`config.mk`:
```
export PLATFORM = ihp-sg13g2
export DESIGN_NAME = calc_core
export DESIGN_NICKNAME = d
export VERILOG_FILES = /design/src/rtl/calc_core.sv
export SDC_FILE = /design/constraint.sdc
export NUM_CORES = 1
export LEC_CHECK = 0
export BUFFER_PORTS_ARGS = -buffer_cell sg13g2_buf_4
export CAP_MARGIN = 5
export CORE_MARGIN = 24
export CORE_UTILIZATION = 50
export CTS_CLUSTER_DIAMETER = 50
export DETAILED_ROUTE_END_ITERATION = 6
export GPL_TIMING_DRIVEN = 0
export PLACE_DENSITY = 0.68
export SYNTH_ARGS = -nofsm -noshare
export SYNTH_HDL_FRONTEND = slang
export SYNTH_SLANG_ARGS = --single-unit
export TNS_END_PERCENT = 100
```
`constraint.sdc`:
```
create_clock -name clk -period 2 [get_ports clk]
set_input_delay 0.1 -clock clk [delete_from_list [all_inputs] [get_ports clk]]
set_output_delay 0.1 -clock clk [all_outputs]
set_load 0.1 [all_outputs]
```
`src/rtl/calc_core.sv`:
```
// Calculator arithmetic core: latches two 4-bit operands under key control, applies the
// selected operation and scans the signed decimal result onto a 4-digit common-anode display.
module calc_core #(
    parameter int unsigned REFRESH_CYCLES = 50000
) (
    input  logic        clk,
    input  logic        rst,
    input  logic [3:0]  in_number,
    input  logic [3:0]  arif,
    input  logic [1:0]  key,
    output logic [3:0]  anodes,
    output logic [7:0]  segments,
    output logic [10:0] result,
    output logic        err
);

    localparam int unsigned CNT_W = $clog2(REFRESH_CYCLES + 1);

    localparam logic [7:0] SEG_MINUS = 8'hBF;
    localparam logic [7:0] SEG_E     = 8'h86;
    localparam logic [7:0] SEG_R     = 8'hAF;
    localparam logic [7:0] SEG_BLANK = 8'hFF;

    typedef enum logic [2:0] {
        OP_NONE,
        OP_ADD,
        OP_SUB,
        OP_MUL,
        OP_DIV
    } op_t;

    logic [1:0]       key_s1, key_s2, key_prev;
    logic [3:0]       arif_s1, arif_s2;
    logic [1:0]       settle;
    logic [3:0]       op_a, op_b;
    logic             show_ops;
    logic [1:0]       digit_idx;
    logic [CNT_W-1:0] refresh_cnt;

    logic [1:0]  key_fall;
    logic        load_a, load_b;
    op_t         op_sel;
    logic [10:0] nxt_result;
    logic        nxt_err;
    logic [10:0] mag;
    logic [3:0]  hund, tens, units;
    logic [7:0]  dseg [4];

    function automatic logic [7:0] seg_digit(input logic [3:0] d);
        case (d)
            4'd0:    seg_digit = 8'hC0;
            4'd1:    seg_digit = 8'hF9;
            4'd2:    seg_digit = 8'hA4;
            4'd3:    seg_digit = 8'hB0;
            4'd4:    seg_digit = 8'h99;
            4'd5:    seg_digit = 8'h92;
            4'd6:    seg_digit = 8'h82;
            4'd7:    seg_digit = 8'hF8;
            4'd8:    seg_digit = 8'h80;
            4'd9:    seg_digit = 8'h90;
            default: seg_digit = SEG_BLANK;
        endcase
    endfunction

    // Loads stay blocked until the synchronizers have carried real key levels through,
    // so a key already held low at reset release never registers as a falling edge.
    assign key_fall = key_prev & ~key_s2;
    assign load_a   = (settle == 2'd3) && key_fall[0] && key_s2[1];
    assign load_b   = (settle == 2'd3) && key_fall[1] && key_s2[0];

    always_comb begin
        op_sel = OP_NONE;
        if (!arif_s2[0])      op_sel = OP_ADD;
        else if (!arif_s2[1]) op_sel = OP_SUB;
        else if (!arif_s2[2]) op_sel = OP_MUL;
        else if (!arif_s2[3]) op_sel = OP_DIV;
    end

    always_comb begin
        nxt_result = '0;
        nxt_err    = 1'b0;
        case (op_sel)
            OP_ADD: nxt_result = {7'b0, op_a} + {7'b0, op_b};
            OP_SUB: nxt_result = {7'b0, op_a} - {7'b0, op_b};
            OP_MUL: nxt_result = {7'b0, op_a} * {7'b0, op_b};
            OP_DIV: begin
                if (op_b == 4'd0) nxt_err = 1'b1;
                else              nxt_result = {7'b0, op_a / op_b};
            end
            default: nxt_result = '0;
        endcase
    end

    always_comb begin
        mag   = result[10] ? (~result + 11'd1) : result;
        hund  = 4'(mag / 11'd100);
        tens  = 4'((mag / 11'd10) % 11'd10);
        units = 4'(mag % 11'd10);
        for (int unsigned i = 0; i < 4; i++) dseg[i] = SEG_BLANK;
        if (err) begin
            dseg[3] = SEG_E;
            dseg[2] = SEG_R;
            dseg[1] = SEG_R;
        end else if (show_ops) begin
            if (op_a >= 4'd10) dseg[3] = seg_digit(4'd1);
            dseg[2] = seg_digit((op_a >= 4'd10) ? op_a - 4'd10 : op_a);
            if (op_b >= 4'd10) dseg[1] = seg_digit(4'd1);
            dseg[0] = seg_digit((op_b >= 4'd10) ? op_b - 4'd10 : op_b);
        end else begin
            if (result[10]) dseg[3] = SEG_MINUS;
            if (hund != 4'd0) dseg[2] = seg_digit(hund);
            if (hund != 4'd0 || tens != 4'd0) dseg[1] = seg_digit(tens);
            dseg[0] = seg_digit(units);
        end
    end

    always_ff @(posedge clk) begin
        if (rst) begin
            key_s1      <= '1;
            key_s2      <= '1;
            key_prev    <= '1;
            arif_s1     <= '1;
            arif_s2     <= '1;
            settle      <= '0;
            op_a        <= '0;
            op_b        <= '0;
            result      <= '0;
            err         <= 1'b0;
            show_ops    <= 1'b1;
            digit_idx   <= '0;
            refresh_cnt <= '0;
            anodes      <= '1;
            segments    <= '1;
        end else begin
            key_s1   <= key;
            key_s2   <= key_s1;
            key_prev <= key_s2;
            arif_s1  <= arif;
            arif_s2  <= arif_s1;
            if (settle != 2'd3) settle <= settle + 2'd1;
            if (load_a) op_a <= in_number;
            if (load_b) op_b <= in_number;
            result   <= nxt_result;
            err      <= nxt_err;
            show_ops <= (op_sel == OP_NONE);
            if (refresh_cnt == CNT_W'(REFRESH_CYCLES - 1)) begin
                refresh_cnt <= '0;
                digit_idx   <= digit_idx + 2'd1;
            end else begin
                refresh_cnt <= refresh_cnt + CNT_W'(1);
            end
            anodes   <= ~(4'b0001 << digit_idx);
            segments <= dseg[digit_idx];
        end
    end

endmodule

```
# Word level (Yosys, flattened, before mapping)
# Memories as Yosys holds them, arrays and structs flattened.
# Index checks and enable logic that the tools add are counted.
# classes
addsub	8
mul	1
div	5
magnitude_cmp	3
eq_ne	7
shift	1
mux	21
bitwise_logic	6
reduce_logical	11
# ops
operator	count
$pmux W11 S4	1
$mux W8	5
$mux W32	1
$mux W24	1
$mod A11 B4 Y11 const B	2
$mux W3	6
$add A16 B1 Y16 const B	1
$bmux W8 S2	1
$eq A16 B16 Y1 const B	1
$mux W4	3
$add A11 B1 Y11 const B	1
$div A11 B4 Y11 const B	1
$div A11 B7 Y11 const B	1
$mux W11	1
$not A11 Y11	1
$ge A4 B4 Y1 const B	2
$mul A4 B4 Y8	1
$reduce_bool A4 Y1	2
$sub A4 B4 Y4 const B	2
$mux W7	1
$eq A3 B2 Y1 const B	2
$add A4 B4 Y5	1
$sub A4 B4 Y5	1
$add A2 B1 Y2 const B	2
other kinds (18)	22
# totals
register_bits	67
romBits	560
input_bits	12
out_inout_bits	24
memories	5
# memory_table
memory	words	word_bits	read_ports	rd_ports_with_merged_regs	wr	line	text
(no name shown)	16	7	1	0	0	50	case (d)
(no name shown)	16	7	1	0	0	50	
(no name shown)	16	7	1	0	0	50	
(no name shown)	16	7	1	0	0	50	
(no name shown)	16	7	1	0	0	50	

# Longest topological paths before layout
# Gate-level depths: netlist of the first run.
# logic_depth
depth_word	13
depth_mapped	15
depth_no_buf	11

# Worst setup path after synthesis of the first run
# Ideal clock, no wire load.
# synth_path
path_type	register to register
from	register result[0]
to	register segments[1]
arrival_time_ns	2.178
t_required_ns	1.879
slack_ns	-0.300
stages_incl_launch_ff	16
path_buffers	4
period_less_slack_ns	2.300
path_cell_list	dfrbpq_1 -> buf_8 -> or4_1 -> buf_4 -> nor4_2 -> or2_1 -> buf_8 -> nor2_2 -> nand2_1 -> a22oi_1 -> or4_1 -> a21oi_2 -> buf_8 -> or2_1 -> nand4_1 -> or3_1
# synth_between
elab_chain_cells	13
elab_cells_between_ends	21
# synth_rtl
element	line	text
start: declaration	13	output logic [10:0] result,
start signal: assignment	143	result <= nxt_result;
$not A11 Y11	95	mag = result[10] ? (~result + 11'd1) : result;
$add A11 B1 Y11	95	
$mux W11 (*)	95	
branches (longest 5 deep; another with $div A11 B4 Y11)	n/a	
$mux W32 (*)	104	end else if (show_ops) begin
$mux W24	100	if (err) begin
$bmux W8 S2 (*)	153	segments <= dseg[digit_idx];
$mux W8 (not written as such) (*) (2 in series)	153	
end signal: assignment	153	
end: declaration	12	output logic [7:0] segments,
# Every way passes the cells marked *. The select of a mux whose other input is x is not followed.
# A chain may end at the register's enable or synchronous reset.

# Worst setup path in the final report of the first run
# layout_path
from	register result[3]
to	register segments[5]
# Same word-level chain as after synthesis.

==> run metrics, run 1 <==
Synth Register Bits 64; worst clock skew 0.00527 ns; Post-Place Cell Area 12200 µm²; initial core utilization 51.3%; die area 38100 µm²; IO Pins 36; Yosys Warn Count 1; gr ovfl total 0; Setup CP Type flip-flop to flip-flop; TNS Setup -1.53 ns; remaining antenna violation count 0; Final min period 2.28 ns; die height 195 µm; number of tapcells 0; CTS clock-pin slew for the worst setup and hold paths 0.03 ns; final HPWL from detailed placement 19.9 mm; syn_area_per_cell 12.6 µm²; Synth Instances 860; sequential cell area 3150 µm²; setup violators final 7; largest net degree at the start of global routing 17; Max FO, Critical Path 7; number of global-route vias before repair 6732; CTS root buf buf_8; worst reg-to-reg setup slack -0.28 ns; CP Data Required Time 2.17 ns; worst slew pin tran 0.443 ns; max_cap viols 0; first-pass GRT wire length 42.1 mm; I/O Buffers 33; vias per cell 6.37; CTS Buf Count 17; drt first pass iters 5; multi-input combinational cell area 6800 µm²; routability cong. 0.535; Fill cells 1054; fmax 438 MHz; CTS Sinks 64; crit end category flip-flop; PD cells 259 nW/µm²; status finished, violations left; Mapped Area 10800 µm²; H-tree depth 4; Max IR drop VDD 0.00625 V; crit path launch type flip-flop; total chip power 3.75 mW; fraction of layout cells with a size suffix above 1 16.2%; WL/cell 23.8 µm; leakage 522 nW; post-synthesis cell type count 39; Std-Cell Rows 38; max-fanout violation count 1; crit path cell chain buf_8 -> nor4_2 -> buf_2 -> buf_1 -> nand3_1 -> and4_1 -> buf_8 -> nor2_2 -> buf_8 -> nand4_1 -> a21oi_2 -> a21oi_2 -> buf_8 -> xnor2_1 -> and2_2 -> or4_1 -> nand3b_1; antenna violations before repair 0; Fin. Hold Viols 0; failing checks fanout limit, setup timing; gr usage total 9.19%; DP Cell Count 1013; DR vias 7235; critical path's slowest cell or4_1; Tcrit/Tclk final 114%; DRT Wirelength 27.1 mm; Final Net Count 1135; Die W 195 µm; commonest non-fill, non-tap cell in the layout buf_1; most frequent cells in the layout buf_1 (161), o21ai_1 (88), nand2_1 (86), nor2_1 (79), a21oi_1 (68); Core Footprint 21100 µm²; CTS tree done; RSZ-0062 raised after global routing yes; post-route setup slack -0.283 ns; number of antenna diodes 0; Design Area, Final 14500 µm²; crit-path most repeated cell buf_8; area grow syn2layout 33.7%; CP peak stage delay 0.22 ns; initial DRC count 677; Core Util, Final 68.6%; final cell count without fillers 1135; post-synthesis sequential area ratio 29.0%; WP data arrival 2.46 ns; drc violations 0; maximum buffer depth of the clock tree 2; Hold Crit Class input port to flip-flop; clock latency on the worst-skew pair 0.29 ns; Slew HR 82.3%; final count of pins violating max slew 0
==> registers in the layout, summed over array words and instances, names as in the netlist <==
name,cells
refresh_cnt,16
result,9
segments,7
anodes,4
arif_s1,4
arif_s2,4
op_a,4
op_b,4
digit_idx,2
key_prev,2
key_s1,2
key_s2,2
settle,2
err,1
show_ops,1
==> cells in the mapped netlist <==
master	n	area, µm²
a21oi_1	74	671
or3_1	4	50.8
nor4_2	2	43.5
nor3_1	26	236
a221oi_1	15	218
nor4_1	14	152
nor2_2	3	32.7
nor2b_1	12	109
nand2_2	4	43.5
mux2_1	8	145
buf_2	10	90.7
dfrbpq_1	64	3140
buf_8	8	189
xnor2_1	36	523
mux2_2	1	20.0
xor2_1	19	276
nor2b_2	2	25.4
and4_1	4	58.1
nand3b_1	6	76.2
nand4_1	24	261
nand3_1	41	372
or2_1	30	272
and2_1	13	118
and2_2	1	10.9
inv_1	35	191
a21o_1	17	216
o21ai_1	88	798
a22oi_1	22	239
a21oi_2	6	87.1
buf_1	60	435
nand2b_1	21	191
nand2_1	87	631
buf_4	6	87.1
tiehi	1	7.26
nor2_1	84	610
and3_1	4	50.8
nor3_2	3	49.0
buf_16	1	45.4
or4_1	4	58.1
==> metal layers <==
metal   wire length [µm]  global-route usage (%)  vias up  part of all wire, %
Metal1                 -                       -     3487                    -
Metal2             13300                    24.7     3188                   49
Metal3             10000                    12.0      539                   37
Metal4              3530                    1.72       21                   13
Metal5               139                       0        -                 0.51
==> report_power, final <==
group	switching [mW]	internal (mW)
registers	0.00997	1.73
logic	0.158	0.0910
clock network	0.493	1.27
==> logic make-up (layout without fill, tap and decap cells) <==
logic type / after synthesis / count (layout) / share of synthesized area, %
and+or+nand+nor: 389 / 389 / 31.9
buffers and inverters: 120 / 331 / 9.59
other: 1 / 65 / 0.0671
xor gates and xnor gates: 55 / 55 / 7.38
AOI/OAI and AO/OA: 222 / 222 / 20.6
DFF: 64 / 64 / 29.0
muxes: 9 / 9 / 1.53
==> per-stage QoR <==
stage	setup WS, ns	hold WS [ns]
CTS	-0.179	0.0823
finish	-0.283	0.103
detailed placement	-0.730	0.271
floorplan	-0.136	0.205
global placement	-0.376	0.267
global route	-0.379	0.0909
==> area by class of cell <==
type	count	area share, %
sequential	64	21.8
buffer	80	5.93
tie	65	3.26
inverter	35	1.35
multi-input combinational	675	47.0
clock buffer	31	5.88
timing repair buffer	185	14.8
==> final timing paths <==
kind	start	to	depth (start not counted)
setup / recovery	result[3]	segments[5]	17
hold / removal	rst	anodes[3]	3
setup reg to reg	result[3]	segments[5]	17
hold reg to reg	arif_s2[3]	err	1
==> critical path, delay by kind of cell, from the launching register on <==
kind,cells,cell delay [ns]
flops,1,0.19
xor+xnor,1,0.13
buf+inv,6,0.60
simple gates,8,1.01
compound gates,2,0.23
==> what timing repair did <==
action	4_1_cts	5_1_grt
hold buffers	10	0
hold endpoints to repair	14	0
endpoints found under the setup margin	8	16
pin swaps	49	52
setup buffers	62	27
gates resized for setup	74	41
No activity file was read; power rests on OpenSTA's default activity.
==> inputs of run 2 (changes only) <==
--- a/config.mk
+++ b/config.mk
@@ -13,6 +13,7 @@
 export DETAILED_ROUTE_END_ITERATION = 6
 export GPL_TIMING_DRIVEN = 0
 export PLACE_DENSITY = 0.68
+export RECOVER_POWER = 25
 export SYNTH_ARGS = -nofsm -noshare
 export SYNTH_HDL_FRONTEND = slang
 export SYNTH_SLANG_ARGS = --single-unit
==> run 2 against run 1 <==
Net effect: the flow still finishes with violations (fanout limit, setup timing); fmax grew 0.42%; sequential share of layout area increased by 0.14 points; wire length decreased by 0.26%; count of clock-buffer cells in the layout is the same; first-iteration DRC count fell by 12%.
==> run metrics, run 2 (synthesis results as in run 1) <==
Die W 195 µm; RR Endpoint segments[5]; largest net degree at the start of global routing 17; Hold Crit Class input port to flip-flop; status finished, violations left; number of tapcells 0; Slew HR 81.4%; Max FO, Critical Path 7; number of global-route vias before repair 6732; Top Registers refresh_cnt x16, result x9, segments x7; CTS root buf buf_8; area grow syn2layout 32.8%; CTS tree done; fmax 440 MHz; gr usage total 9.19%; max reg flops 16; commonest non-fill, non-tap cell in the layout buf_1; worst reg-to-reg setup slack -0.27 ns; final hold slack 0.103 ns; number of antenna diodes 0; DRT Wirelength 27.0 mm; Final Net Count 1135; IO Pins 36; Worst R2R Path Depth 17; Largest Register refresh_cnt; max_cap viols 0; Tcrit/Tclk final 114%; Std-Cell Rows 38; Setup CP Type flip-flop to flip-flop; failing checks fanout limit, setup timing; last element of the critical path segments[5]; max-fanout violation count 1; first-pass GRT wire length 42.1 mm; fraction of layout cells with a size suffix above 1 15.1%; antenna violations before repair 0; Max IR drop VDD 0.00618 V; clock latency on the worst-skew pair 0.29 ns; DR vias 7254; initial core utilization 51.3%; post-route setup slack -0.273 ns; worst clock skew 0.00499 ns; initial DRC count 599; CP Data Required Time 2.17 ns; worst setup path startpoint result[3]; CTS clock-pin slew for the worst setup and hold paths 0.03 ns; final count of pins violating max slew 0; remaining antenna violation count 0; maximum buffer depth of the clock tree 2; final HPWL from detailed placement 19.9 mm; routability cong. 0.535; most frequent cells in the layout buf_1 (174), o21ai_1 (88), nand2_1 (86), nor2_1 (79), a21oi_1 (68); vias per cell 6.39; gr ovfl total 0; leakage 526 nW; I/O Buffers 33; die height 195 µm; drc violations 0; crit end category flip-flop; die area 38100 µm²; drt first pass iters 5; setup violators final 7; Core Footprint 21100 µm²; WP data arrival 2.45 ns; Final min period 2.27 ns; RSZ-0062 raised after global routing yes; CTS Buf Count 17; crit path launch type flip-flop; Crit Reg-Reg Startpoint result[3]; H-tree depth 4; TNS Setup -1.49 ns; CTS Sinks 64; WL/cell 23.8 µm; Fin. Hold Viols 0; worst slew pin tran 0.467 ns; PD cells 260 nW/µm²
==> run 2: changes by cell type in the layout (fill, tap and decap cells not counted) <==
cell,before,now
buf_4,47,34
buf_1,161,174
==> run 2: power by group <==
part           internal [mW]  switching [mW]
registers               1.73         0.00933
logic                 0.0826           0.158
clock network           1.27           0.491
total                   3.08           0.658
==> run 2: how the worst min path moves through the flow <==
stage                from          to  slack (ns)  cells past startpoint
2_1_floorplan     arif[0]  arif_s1[0]        0.21                      1
3_3_place_gp   arif_s2[3]         err        0.27                      1
3_5_place_dp   arif_s1[3]  arif_s2[3]        0.27                      1
4_1_cts               rst   anodes[3]        0.08                      3
5_1_grt               rst   anodes[3]        0.09                      3
6_report              rst   anodes[3]        0.10                      3
==> run 2: cell type report <==
type | count | area [µm²]
Tie cell | 65 | 472
Buffer | 80 | 858
Inverter | 35 | 196
Timing Repair Buffer | 185 | 2050
Sequential cell | 64 | 3150
Clock buffer | 31 | 851
Multi-Input combinational cell | 675 | 6800
Fill cell | 1059 | 6720
==> run 2: layer usage <==
| metal | track usage, % | up-vias | wire, µm |
|---|---|---|---|
| Metal1 | - | 3484 | - |
| Metal2 | 24.7 | 3210 | 13300 |
| Metal3 | 12.0 | 542 | 10000 |
| Metal4 | 1.72 | 18 | 3560 |
| Metal5 | 0 | - | 118 |
==> run 2: metrics by stage <==
step                worst slack [ns]  cells  util, %  area, µm²  power (mW)
floorplan                     -0.136    924        -      11300        1.91
global placement              -0.376    957     56.0      11800        1.96
detailed placement            -0.730   1013     57.9      12200        1.97
CTS                           -0.179   1112     66.8      14100        3.77
global route                  -0.379   1135     68.1      14400        3.85
finish                        -0.273   1135     68.1      14400        3.74
==> run 2: timing repair <==
item,in CTS,in global routing
hold buffers,10,0
setup buffers,62,27
endpoints found under the hold margin,14,0
resized for setup,74,41
endpoints found under the setup margin,8,16
pin swaps,49,52
==> run 2: critical path: stages, from the launching register on <==
cell and delay (ns):
dfrbpq_2 0.19, buf_8 0.08, nor4_2 0.15, buf_2 0.15
buf_1 0.08, nand3_1 0.11, and4_1 0.13, buf_8 0.08
nor2_2 0.09, buf_8 0.10, nand4_1 0.13, a21oi_2 0.12
a21oi_2 0.11, buf_8 0.10, xnor2_1 0.13, and2_2 0.13
or4_1 0.22, nand3b_1 0.05
==> inputs of run 3 (changes only) <==
--- a/config.mk
+++ b/config.mk
@@ -11,8 +11,9 @@
 export CORE_UTILIZATION = 50
 export CTS_CLUSTER_DIAMETER = 50
 export DETAILED_ROUTE_END_ITERATION = 6
+export GPL_ROUTABILITY_DRIVEN = 0
 export GPL_TIMING_DRIVEN = 0
-export PLACE_DENSITY = 0.68
+export PLACE_DENSITY = 0.66
 export RECOVER_POWER = 25
 export SYNTH_ARGS = -nofsm -noshare
 export SYNTH_HDL_FRONTEND = slang
==> constraint.sdc (replaced) <==
create_clock -name clk -period 2.36 [get_ports clk]
set_input_delay 0.118 -clock clk [delete_from_list [all_inputs] [get_ports clk]]
set_output_delay 0.118 -clock clk [all_outputs]
set_load 0.1 [all_outputs]
==> run 3 against run 2 <==
Net effect: sequential power shrank 16%; clock power shrank 20%; via count shrank 3.6%; total power shrank 18%; combinational power shrank 16%; sequential cell count is the same; hold slack gained 0.0011 ns; non-clock buffer count shrank 27; the flow still finishes with violations (fanout limit, setup timing).
==> run metrics, run 3 (synthesis results as in run 1) <==
RSZ-0062 raised after global routing yes; Largest Register refresh_cnt; drc violations 0; I/O Buffers 33; Fin. Hold Viols 0; initial DRC count 575; crit path launch type flip-flop; Metal3 routed WL 10.1 mm; Die W 195 µm; max_cap viols 0; fmax 418 MHz; CTS Sinks 64; WP data arrival 2.56 ns; DR vias 6996; leakage 549 nW; WL/cell 24.0 µm; Hold Crit Class input port to flip-flop; gr ovfl total 0; worst reg-to-reg setup slack -0.03 ns; H-tree depth 4; drt first pass iters 5; number of tapcells 0; maximum buffer depth of the clock tree 2; final count of pins violating max slew 0; most frequent cells in the layout buf_1 (146), o21ai_1 (88), nand2_1 (87), nor2_1 (83), a21oi_1 (71); Core Footprint 21100 µm²; CP Data Required Time 2.52 ns; Metal2 usage 23.9%; max reg flops 16; Final Net Count 1108; initial core utilization 51.3%; internal power 2.54 mW; logic gate share of total power 6.5%; antenna violations before repair 0; Std-Cell Rows 38; PD cells 224 nW/µm²; CTS root buf buf_8; Max IR drop VDD 0.00796 V; part of the power in registers 47.8%; global routing's busiest layer Metal2; gr usage total 8.96%; clock latency on the worst-skew pair 0.29 ns; Place WS -0.439 ns; Slew HR 80.9%; worst clock skew 0.00241 ns; crit end category flip-flop; number of antenna diodes 0; Net Sw Frac 17.3%; commonest non-fill, non-tap cell in the layout buf_1; setup violators final 2; number of global-route vias before repair 6453; Core Util, Final 65.2%; DRT Wirelength 26.3 mm; CTS clock-pin slew for the worst setup and hold paths 0.03 ns; GR Util Metal3 12.4%; failing checks fanout limit, setup timing; Metal2 Routed Length 13.0 mm; max-fanout violation count 1; Setup CP Type flip-flop to flip-flop; status finished, violations left; CTS Buf Count 17; Psw 532 µW; die area 38100 µm²; die height 195 µm; IO Pins 36; vias per cell 6.39; post-route setup slack -0.0335 ns; Metal4 wire length 3.08 mm; clock power share 45.6%; final HPWL from detailed placement 20.3 mm; remaining antenna violation count 0; first-pass GRT wire length 41.1 mm; TNS Setup -0.0578 ns; Tcrit/Tclk final 101%; largest net degree at the start of global routing 17; fraction of layout cells with a size suffix above 1 12.2%; Metal4 Use GR 1.00%; Top Registers refresh_cnt x16, result x9, segments x7; total chip power 3.08 mW; Max FO, Critical Path 8; worst slew pin tran 0.480 ns; area grow syn2layout 27.0%; Final min period 2.39 ns; CTS tree done
run 3: changes by cell type in the layout (fill, tap and decap cells not counted), moves of 4 or more:
cell	change
nor2_1	+4
nor2_2	-4
buf_8	-9
dfrbpq_2	-5
buf_1	-28
dfrbpq_1	+5
run 3: stage by stage:
step	cells	cell area [µm²]	hold slack (ns)
3_3_place_gp	957	11800	0.268
6_report	1094	13700	0.104
3_5_place_dp	1013	12200	0.273
2_1_floorplan	924	11300	0.223
5_1_grt	1094	13700	0.102
4_1_cts	1061	13400	0.000347
run 3: timing repair:
item	4_1_cts	5_1_grt
resized for setup	36	31
pin swaps	22	44
setup endpoints to repair	7	8
endpoints found under the hold margin	11	1
cloned	0	0
setup buffers	22	33
hold buffers	9	1
run 3: final timing paths:
path                                 start          end  cells past startpoint
worst max-delay path             result[1]  segments[3]                     18
worst min-delay path                   rst    anodes[3]                      3
worst max register to register   result[1]  segments[3]                     18
worst min register to register  arif_s2[3]          err                      1
run 3: cell type report:
class                   count  area [µm²]
plain buffers              84         878
multi-input cells         675        6710
clock buffers              17         749
fillers                  1110        7350
repair buffers            154        1610
flip-flops and latches     64        3140
tie cells                  65         472
inverters                  35         191
run 3: worst max-delay path, stage by stage, from the launching register on:
cell and delay (ns):
dfrbpq_2 0.20, buf_2 0.08, or4_1 0.22, buf_8 0.10
nand2_2 0.05, xnor2_1 0.08, buf_2 0.11, buf_1 0.13
nor2_1 0.09, o21ai_1 0.11, nand4_1 0.21, and2_2 0.16
buf_2 0.09, a21oi_2 0.10, buf_8 0.11, buf_16 0.07
a21o_1 0.08, a21oi_2 0.07, or4_1 0.21
run 3: layer usage:
| metal | vias up | part of all wire (%) |
|---|---|---|
| Metal1 | 3419 | - |
| Metal2 | 3095 | 50 |
| Metal3 | 478 | 39 |
| Metal4 | 4 | 12 |
| Metal5 | - | 0.15 |
run 3: power by group through the flow:
stage	sequential, mW	combinational, mW	clock (mW)
floorplan	1.52	0.0961	0
global placement	1.48	0.182	0
detailed placement	1.48	0.188	0
CTS	1.47	0.200	1.43
global route	1.47	0.219	1.48
finish	1.47	0.201	1.40
